<file path="config.mk">
export PLATFORM = ihp-sg13g2
export DESIGN_NAME = p2s_tx
export DESIGN_NICKNAME = d
export VERILOG_FILES = /design/src/rtl/s2p_pkg.sv /design/src/rtl/sync_fifo.sv /design/src/rtl/p2s_tx.sv
export SDC_FILE = /design/constraint.sdc
export NUM_CORES = 1
export LEC_CHECK = 0
export ABC_AREA = 1
export BUFFER_PORTS_ARGS = -buffer_cell sg13g2_buf_4
export CAP_MARGIN = 20
export CORE_ASPECT_RATIO = 2
export CORE_MARGIN = 18
export CORE_UTILIZATION = 25
export CTS_CLUSTER_SIZE = 5
export DETAILED_ROUTE_END_ITERATION = 8
export SETUP_SLACK_MARGIN = 0.3
export SYNTH_ARGS = -nofsm -noshare
export SYNTH_HDL_FRONTEND = slang
export SYNTH_SLANG_ARGS = --single-unit
</file>
<file path="constraint.sdc">
create_clock -name clka -period 2 [get_ports clka]
set_clock_uncertainty 0.15 [all_clocks]
set_input_delay 0.1 -clock clka [delete_from_list [all_inputs] [get_ports clka]]
set_output_delay 0.1 -clock clka [all_outputs]
set_load 0.02 [all_outputs]
</file>
<file path="src/rtl/s2p_pkg.sv">
// Shared definitions for the s2p serial link (p2s_tx transmitter and s2p receiver).
// No logic; keeping the word width here stops the two ends from drifting apart.
// Not applicable: package only.
package s2p_pkg;

    localparam int S2P_DW = 8;

    typedef enum logic [1:0] {
        IDLE  = 2'd0,
        SHIFT = 2'd1,
        GAP   = 2'd2
    } p2s_state_t;

endpackage

</file>
<file path="src/rtl/sync_fifo.sv">
// Single-clock FIFO with wrap-bit pointers and a registered full flag.
// Latency: a pushed word is visible on rdata (empty=0) after the push edge.
// Backpressure: pushes while full and pops while empty are ignored.
module sync_fifo #(
    parameter int WIDTH = 8,
    parameter int DEPTH = 4
) (
    input  logic             clka,
    input  logic             rst,
    input  logic             push,
    input  logic [WIDTH-1:0] wdata,
    input  logic             pop,
    output logic [WIDTH-1:0] rdata,
    output logic             full,
    output logic             empty
);

    localparam int AW = $clog2(DEPTH);

    logic [AW:0]      wptr;
    logic [AW:0]      rptr;
    logic [AW:0]      wptr_nxt;
    logic [AW:0]      rptr_nxt;
    logic             do_push;
    logic             do_pop;
    logic [WIDTH-1:0] mem [DEPTH];

    assign do_push  = push & ~full;
    assign do_pop   = pop & ~empty;
    assign wptr_nxt = wptr + (AW+1)'(do_push);
    assign rptr_nxt = rptr + (AW+1)'(do_pop);

    // Pointers differ only in the wrap bit when every entry is occupied.
    assign empty = (wptr == rptr);
    assign rdata = mem[rptr[AW-1:0]];

    // Pointer and full-flag registers; full is precomputed from the next pointers.
    always_ff @(posedge clka) begin
        if (rst) begin
            wptr <= '0;
            rptr <= '0;
            full <= 1'b0;
        end else begin
            wptr <= wptr_nxt;
            rptr <= rptr_nxt;
            full <= (wptr_nxt[AW] != rptr_nxt[AW]) &&
                    (wptr_nxt[AW-1:0] == rptr_nxt[AW-1:0]);
        end
    end

    // Storage write; contents need no reset since empty guards every read.
    always_ff @(posedge clka) begin
        if (do_push) begin
            mem[wptr[AW-1:0]] <= wdata;
        end
    end

endmodule

</file>
<file path="src/rtl/p2s_tx.sv">
// Parallel-to-serial transmitter: bytes become wra_n-framed MSB-first bursts for s2p.
// Latency: byte accepted into an empty FIFO while idle drives the first bit one edge later.
// Backpressure: din_ready follows !full registered; upstream holds din_valid/din until accepted.
module p2s_tx
    import s2p_pkg::*;
#(
    parameter int DW         = S2P_DW,
    parameter int FIFO_DEPTH = 4,
    parameter int GAP        = 2
) (
    input  logic          clka,
    input  logic          rst,
    input  logic          din_valid,
    output logic          din_ready,
    input  logic [DW-1:0] din,
    output logic          wra_n,
    output logic          da,
    output logic          busy
);

    localparam int BW = $clog2(DW);
    localparam int GW = $clog2(GAP + 1);
    localparam logic [BW-1:0] BIT_LAST = BW'(DW - 1);
    localparam logic [GW-1:0] GAP_LAST = GW'(GAP - 1);

    s2p_pkg::p2s_state_t state_q;
    s2p_pkg::p2s_state_t state_d;

    logic [DW-1:0] shreg_q;
    logic [DW-1:0] shreg_d;
    logic [BW-1:0] bitcnt_q;
    logic [BW-1:0] bitcnt_d;
    logic [GW-1:0] gapcnt_q;
    logic [GW-1:0] gapcnt_d;
    logic          wra_n_d;
    logic          da_d;
    logic          rst_q;

    logic          fifo_push;
    logic          fifo_pop;
    logic [DW-1:0] fifo_rdata;
    logic          fifo_full;
    logic          fifo_empty;

    // rst_q holds din_ready low for the cycle after a reset edge.
    assign din_ready = ~fifo_full & ~rst_q;
    assign fifo_push = din_valid & din_ready;

    // Built only from flops, so it drops on the edge the FSM returns to IDLE with nothing queued.
    assign busy = (state_q != s2p_pkg::IDLE) | ~fifo_empty;

    sync_fifo #(
        .WIDTH (DW),
        .DEPTH (FIFO_DEPTH)
    ) u_fifo (
        .clka  (clka),
        .rst   (rst),
        .push  (fifo_push),
        .wdata (din),
        .pop   (fifo_pop),
        .rdata (fifo_rdata),
        .full  (fifo_full),
        .empty (fifo_empty)
    );

    // Next-state logic: load a byte, shift it out MSB first, then hold the line high for GAP cycles.
    always_comb begin
        state_d  = state_q;
        shreg_d  = shreg_q;
        bitcnt_d = bitcnt_q;
        gapcnt_d = gapcnt_q;
        wra_n_d  = wra_n;
        da_d     = da;
        fifo_pop = 1'b0;

        case (state_q)
            s2p_pkg::IDLE: begin
                if (!fifo_empty) begin
                    fifo_pop = 1'b1;
                    shreg_d  = fifo_rdata;
                    da_d     = fifo_rdata[DW-1];
                    wra_n_d  = 1'b0;
                    bitcnt_d = '0;
                    state_d  = s2p_pkg::SHIFT;
                end
            end
            s2p_pkg::SHIFT: begin
                if (bitcnt_q == BIT_LAST) begin
                    wra_n_d  = 1'b1;
                    da_d     = 1'b0;
                    gapcnt_d = '0;
                    state_d  = s2p_pkg::GAP;
                end else begin
                    shreg_d  = {shreg_q[DW-2:0], 1'b0};
                    da_d     = shreg_q[DW-2];
                    bitcnt_d = bitcnt_q + BW'(1);
                end
            end
            s2p_pkg::GAP: begin
                if (gapcnt_q == GAP_LAST) begin
                    if (!fifo_empty) begin
                        fifo_pop = 1'b1;
                        shreg_d  = fifo_rdata;
                        da_d     = fifo_rdata[DW-1];
                        wra_n_d  = 1'b0;
                        bitcnt_d = '0;
                        state_d  = s2p_pkg::SHIFT;
                    end else begin
                        state_d  = s2p_pkg::IDLE;
                    end
                end else begin
                    gapcnt_d = gapcnt_q + GW'(1);
                end
            end
            default: begin
                wra_n_d = 1'b1;
                da_d    = 1'b0;
                state_d = s2p_pkg::IDLE;
            end
        endcase
    end

    // State, datapath and output registers; reset truncates any burst in flight.
    always_ff @(posedge clka) begin
        if (rst) begin
            state_q  <= s2p_pkg::IDLE;
            shreg_q  <= '0;
            bitcnt_q <= '0;
            gapcnt_q <= '0;
            wra_n    <= 1'b1;
            da       <= 1'b0;
            rst_q    <= 1'b1;
        end else begin
            state_q  <= state_d;
            shreg_q  <= shreg_d;
            bitcnt_q <= bitcnt_d;
            gapcnt_q <= gapcnt_d;
            wra_n    <= wra_n_d;
            da       <= da_d;
            rst_q    <= 1'b0;
        end
    end

endmodule
</file>
==> Word level (Yosys, flattened, before mapping) <==
Memories as Yosys holds them, arrays and structs flattened. A register that Yosys moved wholly into a read port is not among the register bits.
Index checks and enable logic that the tools add are counted.
{ "word_totals": {"ff_bits": 25, "ramBits": 32, "wordCells": 75, "memories": 1} }
{ "op_classes": {"addsub": 4, "n_eq_ne": 12, "mux": 31, "bitwise": 8, "n_reduce_logical": 9} }
{ "mem_list": {"columns": ["memory", "words", "word_bits", "rd", "rd_ports_with_merged_regs", "wr", "line", "text"], "rows": [
  ["u_fifo.mem", 4, 8, 1, 1, 1, "sync_fifo.sv:26", "logic [WIDTH-1:0] mem [DEPTH];"]
]} }
{ "ops": {"columns": ["operator", "count"], "rows": [
  ["$mux W8", 3],
  ["$pmux W8 S3", 1],
  ["$mux W1", 12],
  ["$mux W2", 6],
  ["$ne A2 B2 Y1 const B", 5],
  ["$mux W3", 3],
  ["$pmux W3 S3", 1],
  ["$reduce_and A3 Y1", 3],
  ["$add A3 B1 Y3", 2],
  ["$pmux W1 S3", 2],
  ["$pmux W2 S3", 1],
  ["$and A1 B1 Y1", 4],
  ["$eq A2 B1 Y1 const B", 2],
  ["$pmux W2 S2", 1],
  ["$reduce_bool A2 Y1", 2],
  ["$add A3 B1 Y3 const B", 1],
  ["$eq A3 B3 Y1", 1],
  ["$eq A3 B3 Y1 const B", 1],
  ["$not A1 Y1", 3],
  ["$reduce_bool A3 Y1", 1],
  ["$add A2 B1 Y2 const B", 1],
  ["$eq A2 B2 Y1", 1],
  ["$eq A2 B2 Y1 const B", 1],
  ["$logic_not A2 Y1", 1],
  ["other kinds (5)", 5]
]} }

==> Longest topological paths before layout <==
Gate-level depths: netlist of the first run.
{ "logic_depth": {"depth_word": 8, "mapped_depth": 10, "mapped_depth_nobuf": 10} }

==> Hierarchy <==
From an unflattened synthesis of the first run, not the netlist that was laid out.
{ "hier_totals": {"hier_cells": 338, "hier_area_um2": 5121.7} }
{ "by_module_without_submodules": {"columns": ["mod", "n_inst", "cells_per_inst", "area_each_um2"], "rows": [
  ["sync_fifo", 1, 215, 3365.4],
  ["p2s_tx", 1, 123, 1756.3]
]} }

==> Worst setup path after synthesis of the first run <==
Ideal clock, no wire load.
{ "synth_timing": {"kind": "flip-flop to flip-flop", "startpoint": "register u_fifo.full", "endpoint": "register u_fifo.full", "arrival_ns": 0.944, "required_time_ns": 1.732, "setup_slack_ns": 0.788, "path_stages_with_launch": 11, "period_less_slack_ns": 1.212, "cell_sequence": "dfrbpq_1 > nor2_2 > and2_1 > buf_2 > nand3_1 > buf_4 > nor2b_1 > nand3b_1 > nand2_1 > nand2_2 > nor2_2"} }
{ "synth_via": {"elab_chain_len": 7} }
{ "synth_lines": {"columns": ["item", "line", "text"], "rows": [
  ["start, declared", "sync_fifo.sv:14", "output logic full,"],
  ["start signal, assigned", "sync_fifo.sv:46", "full <= (wptr_nxt[AW] != rptr_nxt[AW]) &&"],
  ["$not A1 Y1 *", "p2s_tx.sv:46", "assign din_ready = ~fifo_full & ~rst_q;"],
  ["$and A1 B1 Y1 *", "p2s_tx.sv:46", null],
  ["net din_ready", "p2s_tx.sv:14", "output logic din_ready,"],
  ["$and A1 B1 Y1 *", "p2s_tx.sv:47", "assign fifo_push = din_valid & din_ready;"],
  ["$and A1 B1 Y1 *", "sync_fifo.sv:28", "assign do_push = push & ~full;"],
  ["$add A3 B1 Y3 *", "sync_fifo.sv:30", "assign wptr_nxt = wptr + (AW+1)'(do_push);"],
  ["$eq A2 B2 Y1 / $ne A1 B1 Y1 (equally long branches)", "sync_fifo.sv:47, sync_fifo.sv:46", null],
  ["$logic_and A1 B1 Y1 *", "sync_fifo.sv:46", null]
]} }
The timed path passes the listed nets; every way through them passes the cells marked *.
A chain may end at the register's enable or synchronous reset.

==> Final worst setup path of the first run <==
{ "layout_timing": {"startpoint": "register u_fifo.rptr[1]", "endpoint": "register shreg_q[4]"} }
{ "layout_via": {"elab_chain_len": 4} }
{ "layout_lines": {"columns": ["item", "line", "text"], "rows": [
  ["start, declared", "sync_fifo.sv:21", "logic [AW:0] rptr;"],
  ["start signal, assigned", "sync_fifo.sv:45", "rptr <= rptr_nxt;"],
  ["$eq A3 B3 Y1 *", "sync_fifo.sv:34", "assign empty = (wptr == rptr);"],
  ["$mux W8 *", null, null],
  ["$mux W8", null, null],
  ["$pmux W8 S3 *", null, null],
  ["end signal, assigned", "p2s_tx.sv:135", "shreg_q <= shreg_d;"],
  ["end, declared", "p2s_tx.sv:29", "logic [DW-1:0] shreg_q;"]
]} }
Every way passes the cells marked *; elsewhere a longest branch is shown, timed or not. The select of a mux whose other input is x is not followed.

==> results of run 1 <==
==> synth_stat cells, types with 2 or more instances <==
library cell	number	area share (%)
sg13g2_buf_2	4	0.74
sg13g2_xnor2_1	4	1.2
sg13g2_and2_1	3	0.55
sg13g2_nand4_1	2	0.44
sg13g2_nor2_1	14	2.1
sg13g2_buf_4	2	0.59
sg13g2_nand3_1	18	3.3
sg13g2_nor3_1	2	0.37
sg13g2_buf_1	11	1.6
sg13g2_nand2_1	46	6.8
sg13g2_nand2b_1	14	2.6
sg13g2_a21oi_1	37	6.8
sg13g2_dfrbpq_1	56	56
sg13g2_nand2_2	3	0.66
sg13g2_nor2_2	5	1.1
sg13g2_nor2b_1	2	0.37
sg13g2_o21ai_1	52	9.6
sg13g2_inv_1	32	3.5
==> per-layer routing <==
metal	wire (um)	GRT usage, %	part of all wire [%]	up-vias
Metal2	5320	11.9	62	991
Metal5	27	0	0.31	-
Metal4	408	0.246	4.7	3
Metal1	-	-	-	1204
Metal3	2880	4.86	33	48
==> worst max-delay path, cell delays in order, from the launching register on <==
cell and delay (ns):
sg13g2_dfrbpq_1 0.26, sg13g2_xnor2_1 0.13, sg13g2_nand3_1 0.22, sg13g2_nand2_2 0.10, sg13g2_nand2_2 0.12, sg13g2_buf_1 0.17
sg13g2_o21ai_1 0.12, sg13g2_a21oi_1 0.05
==> through the flow <==
stage                     setup slack (ns)  utilization, %  instance area (um^2)
final                                0.555            30.0                  5830
after global routing                 0.426            30.0                  5830
after CTS                            0.560            30.0                  5830
after detailed placement             0.566            28.5                  5540
after global placement               0.609            28.5                  5540
after floorplan                      0.788               -                  5320
==> layout make-up <==
cell class	count	share of cell area [%]
repair buffers	41	7.63
inverters	33	3.11
clock buffers	9	3.64
multi-input cells	208	31.6
flip-flops and latches	56	47.1
tie cells	56	6.97
==> power by group <==
group	total, mW	switching (mW)	internal [mW]
logic	0.816	0.505	0.311
registers	1.95	0.104	1.84
clock network	0.591	0.259	0.331
total	3.35	0.868	2.48
==> path summary, 6_finish.rpt <==
check | endpoint | cells past startpoint | from
worst max-delay path | shreg_q[4] | 7 | u_fifo.rptr[1]
worst min-delay path | u_fifo.mem[0][6] | 3 | din[6]
worst max register to register | shreg_q[4] | 7 | u_fifo.rptr[1]
worst min register to register | gapcnt_q[1] | 2 | gapcnt_q[1]
==> registers in the layout, summed over array words and instances (netlist names) <==
signal and flops:
state_q 2, wra_n 1, shreg_q 7, da 1
rst_q 1, bitcnt_q 3, u_fifo.rptr 3, gapcnt_q 2
u_fifo.mem 32, u_fifo.wptr 3, u_fifo.full 1
==> kinds of logic (layout without fill, tap and decap cells) <==
logic type,count (synthesis),count (layout)
AO/OA/AOI/OAI,92,92
XOR/XNOR,5,5
buffers and inverters,50,83
flip-flops,56,56
other,1,56
AND/OR/NAND/NOR,111,111
==> reports/summary.md, run 1 <==
### Power and ir drop
* Power Density: 575 mW/mm^2
* sum of internal, switching and leakage power: 3.35 mW
* maximum vdd drop: 0.00396 V
* leakage power: 864 nW

### Timing
* final slew viol count: 0
* setup total negative slack: 0 ns
* max-fanout violation count: 0
* final count of negative-setup-slack endpoints: 0
* Final Hold Vio Count: 0
* worst-margin pin slew: 0.371 ns
* worst relative slew slack: 85.2%
* min Tclk post-route: 1.45 ns
* final worst-path cycle share: 72.3%
* Fin Hold WS: 0.0141 ns
* achievable clock frequency: 0.692 GHz
* RSZ-0062 raised after global routing: false

### CTS
* cell chosen for the clock root: sg13g2_buf_8
* clock latency reported for the late side of the worst-skew pair: 0.18 ns
* number of H-tree levels: 3
* largest buffer count on any clock path: 2
* post-CTS repair timing setup buffer count: 0
* # hold bufs at CTS: 5
* clock tree from TritonCTS: built
* post_cts resized: 0
* Reg clk slew, reported paths: 0.03 ns
* TritonCTS buffer count: 9
* CTS Sinks: 56

### Finish
* number of filler instances in the final layout: 1,354
* Sequential Area: 0.00274 mm^2
* most frequent cells in the layout: sg13g2_dfrbpq_1, sg13g2_tiehi, sg13g2_o21ai_1
* post-synthesis to final-layout area growth: 18.5%
* area occupied by multi-input gates: 0.00184 mm^2
* fraction of final layout cells with drive strength greater than 1: 8.19%
* fin cells: 403
* antenna diode count: 0
* layout net count: 416

### Global route
* initial antenna violation count: 0
* via count of the first global-routing pass: 2,173
* overall fraction of global-route tracks in use: 4.05%
* largest net degree at the start of global routing: 9
* total global routing overflow: 0
* global-route wire length before repair: 13,900 um

### Floorplan
* number of rows created at floorplan: 52
* width of the die: 135 um
* die footprint: 0.0317 mm^2
* core box area: 0.0194 mm^2
* Initial Util: 25.3%
* die height: 234 um
* Taps Inserted: 0
* number of placed I/O pins: 15

### Drt
* total iterations of the first detailed-routing run: 4
* post-detailed-route via-to-cell ratio: 5.57
* total number of vias: 2,246
* average detailed-routed wire length per instance: 21.4 um
* total wire length after detailed routing: 8640 um
* Detailed Route Iter0 Violations: 116
* residual antenna-violating net count after detailed routing: 0
* DRC violations left: 0

### Critical path
* critical path class: flop to flop
* element type at the critical path end: flop
* Critical Path Fanout Max: 8
* critical path arrival: 1.35 ns
* CP Launch Type: flop
* required time at the worst-slack endpoint: 1.90 ns
* worst reg-to-reg setup slack: 0.55 ns

### Placement
* half-perimeter wire length after placement: 6830 um
* routability-driven placement congestion ratio: 0.457
* number of input and output port buffers inserted: 14
* placed cell count: 389

### Logic synthesis
* count of synthesis-stage warnings from yosys: 1
* number of unique standard cell types used by synthesis: 26
* proportion of synthesized area in mux cells: 0%
* simple logic cell fraction of the synthesized area: 18.8%
* mean cell area of the mapped netlist: 15.6 um^2
* xor and xnor area share after synthesis: 1.48%
* post-synthesis compound-gate area fraction: 17.2%
* Synth Register Bits: 56
* combinational family with the most area after synthesis: simple AND/OR/NAND/NOR gates
* area of the mapped netlist: 0.00492 mm^2
* cell count after synthesis: 315
* Main synth FF type: sg13g2_dfrbpq_1
* post-synthesis sequential area ratio: 55.8%

### Worst hold path
* path category of the worst min-delay check: primary input to flop

### Job
* number of maximum-capacitance constraint violations: 0

### Status
* outcome: completed

No activity file was read; power rests on OpenSTA's default activity.
==> run 2: changes to the inputs <==
==> constraint.sdc (replaced) <==
create_clock -name clka -period 1.2 [get_ports clka]
set_clock_uncertainty 0.15 [all_clocks]
set_input_delay 0.06 -clock clka [delete_from_list [all_inputs] [get_ports clka]]
set_output_delay 0.06 -clock clka [all_outputs]
set_load 0.02 [all_outputs]
==> run 2 against run 1 <==
  * The run now ends with negative setup slack unresolved
  * Critical path depth up 2
  * Non-clock buffer count up 68
  * Sequential power up 66%
  * Highest routed layer is now Metal4
  * Design area up 21%
  * Sequential cell count unchanged
  * First-iteration DRC count down 25%
  * Routed wire length up 8.2%
==> reports/summary.md, run 2 (same netlist as run 1, synthesis figures left out) <==
### CTS
* CTS Sinks: 56, unchanged
* Reg clk slew, reported paths: 0.03 ns, about the same
* TritonCTS buffer count: 9, unchanged
* cell chosen for the clock root: sg13g2_buf_8
* largest buffer count on any clock path: 2, unchanged
* clock latency reported for the late side of the worst-skew pair: 0.18 ns, about the same
* number of H-tree levels: 3, unchanged
* clock tree from TritonCTS: built

### Finish
* area occupied by multi-input gates: 0.00196 mm^2, +6.4%
* max FFs per register: 32, unchanged
* post-synthesis to final-layout area growth: 43.9%
* layout net count: 484, +16%
* final non-filler cell area: 0.00708 mm^2, +21%
* antenna diode count: 0, unchanged
* most common cell after layout, fill and taps aside: sg13g2_tiehi
* fin cells: 478, +19%
* Sequential Area: 0.00276 mm^2, +0.53%
* most frequent cells in the layout: sg13g2_tiehi, sg13g2_buf_1, sg13g2_o21ai_1
* number of filler instances in the final layout: 1,263, -6.7%
* fraction of final layout cells with drive strength greater than 1: 23.8%, +16 points

### Floorplan
* die height: 234 um, unchanged
* core box area: 0.0194 mm^2, unchanged
* width of the die: 135 um, unchanged
* number of rows created at floorplan: 52, unchanged
* number of placed I/O pins: 15, unchanged
* Initial Util: 25.3%, unchanged
* Taps Inserted: 0, unchanged
* die footprint: 0.0317 mm^2, unchanged

### Timing
* RSZ-0062 raised after global routing: true
* worst relative slew slack: 89.7%, +4.5 points
* min Tclk post-route: 1.22 ns, -0.227 ns
* achievable clock frequency: 0.821 GHz, +19%
* final slew viol count: 0, unchanged
* Fin Hold WS: 0.0518 ns, +0.0377 ns
* smallest setup slack after layout: -0.0186 ns, -0.573 ns
* worst-margin pin slew: 0.259 ns, -0.112 ns
* max-fanout violation count: 0, unchanged
* final worst-path cycle share: 102%, +29 points
* setup total negative slack: -0.0770 ns, -0.0770 ns
* Final Hold Vio Count: 0, unchanged
* final count of negative-setup-slack endpoints: 9, +9

### Drt
* residual antenna-violating net count after detailed routing: 0, unchanged
* total iterations of the first detailed-routing run: 4, unchanged
* post-detailed-route via-to-cell ratio: 5.23, -6.2%
* total wire length after detailed routing: 9350 um, +8.2%
* average detailed-routed wire length per instance: 19.6 um, -8.7%
* Metal3 layer wire length in the routed design: 3000 um, +4.5%
* DRC violations left: 0, unchanged
* total number of vias: 2,498, +11%
* routed length on Metal4: 248 um, -39%
* wire length the detailed router placed on Metal2: 6100 um, +14%
* Detailed Route Iter0 Violations: 87, -25%

### Critical path
* required time at the worst-slack endpoint: 1.11 ns, -0.79 ns
* element type at the critical path end: flop
* Critical Path Fanout Max: 6, -2
* critical path class: flop to flop
* CP Launch Type: flop
* Buf+Inv Stages, Crit Path: 3, +2
* critical path arrival: 1.13 ns, -0.22 ns
* CP cell instances: xnor2_1, nand3_1, buf_2, nand2_2, nand2_2, buf_8, inv_8, o21ai_1, and3_1
* Max stage delay cell, worst path: sg13g2_dfrbpq_2
* Crit path largest cell delay: 0.19 ns, -0.07 ns
* cell class contributing the biggest share of worst-path delay: simple AND/OR/NAND/NOR gates
* Worst path most repeated cell: sg13g2_nand2_2

### Status
* violations in the final reports: negative setup slack
* outcome: finished, violations left

### Global route
* initial antenna violation count: 0, unchanged
* global-route wire length before repair: 15,100 um, +8.3%
* via count of the first global-routing pass: 2,442, +12%
* largest net degree at the start of global routing: 9, unchanged
* total global routing overflow: 0, unchanged
* overall fraction of global-route tracks in use: 4.30%, +0.25 points

### Placement
* worst setup slack before clock tree synthesis: -0.0390 ns, -0.605 ns
* placed cell count: 410, +5.4%
* routability-driven placement congestion ratio: 0.450, -1.6%
* placed cell area: 0.00582 mm^2, +5.1%
* number of input and output port buffers inserted: 14, unchanged
* half-perimeter wire length after placement: 6800 um, -0.47%

### Job
* number of maximum-capacitance constraint violations: 0, unchanged

### Power and ir drop
* maximum vdd drop: 0.00542 V, +37%
* leakage power: 814 nW, -5.8%
* Power Density: 911 mW/mm^2, +58%

### Worst hold path
* path category of the worst min-delay check: primary input to flop

==> run 2: per-layer routing <==
layer | part of all wire (%) | up-vias | track usage (%)
Metal2 | 65 | 1094 | 12.9
Metal5 | 0 | - | 0
Metal3 | 32 | 54 | 5.03
Metal4 | 2.7 | 0 | 0.116
Metal1 | - | 1350 | -
==> run 2: cell type report <==
type                    instances  share of cell area, %
multi-input cells             208                   27.7
repair buffers                109                   21.0
flip-flops and latches         56                   39.0
clock buffers                  16                   3.72
tie cells                      56                   5.74
inverters                      33                   2.85
==> run 2: where the power goes <==
| group | internal (mW) | total (mW) | switching (mW) |
|---|---|---|---|
| clock | 0.618 | 1.08 | 0.463 |
| combinational | 1.07 | 2.14 | 1.07 |
| sequential | 3.08 | 3.23 | 0.152 |
| total | 4.77 | 6.45 | 1.68 |
==> run 2: worst paths after layout <==
kind,start,endpoint,slack [ns],cells after the start
worst max-delay path,u_fifo.rptr[0],bitcnt_q[2],-0.02,9
worst min-delay path,rst,gapcnt_q[0],0.05,4
worst max register to register,u_fifo.rptr[0],bitcnt_q[2],-0.02,9
worst min register to register,gapcnt_q[1],gapcnt_q[1],0.13,2
==> run 2: timing repair <==
action,in CTS,in global routing
pin swaps,13,18
gates resized for setup,53,32
hold buffers,8,1
hold endpoints to repair,34,2
setup buffers,36,7
endpoints found under the setup margin,56,57
==> run 2: per-stage QoR <==
stage                     total power [mW]  util (%)
after global placement                4.80      29.9
final                                 6.45      36.4
after floorplan                       4.21         -
after CTS                             6.25      35.1
after detailed placement              4.83      29.9
after global routing                  6.76      36.4
==> run 2: tightest hold or removal path: stages <==
cell	delay (ns)
sg13g2_buf_4	0.07
sg13g2_inv_1	0.11
sg13g2_o21ai_1	0.07
sg13g2_nor2_1	0.04
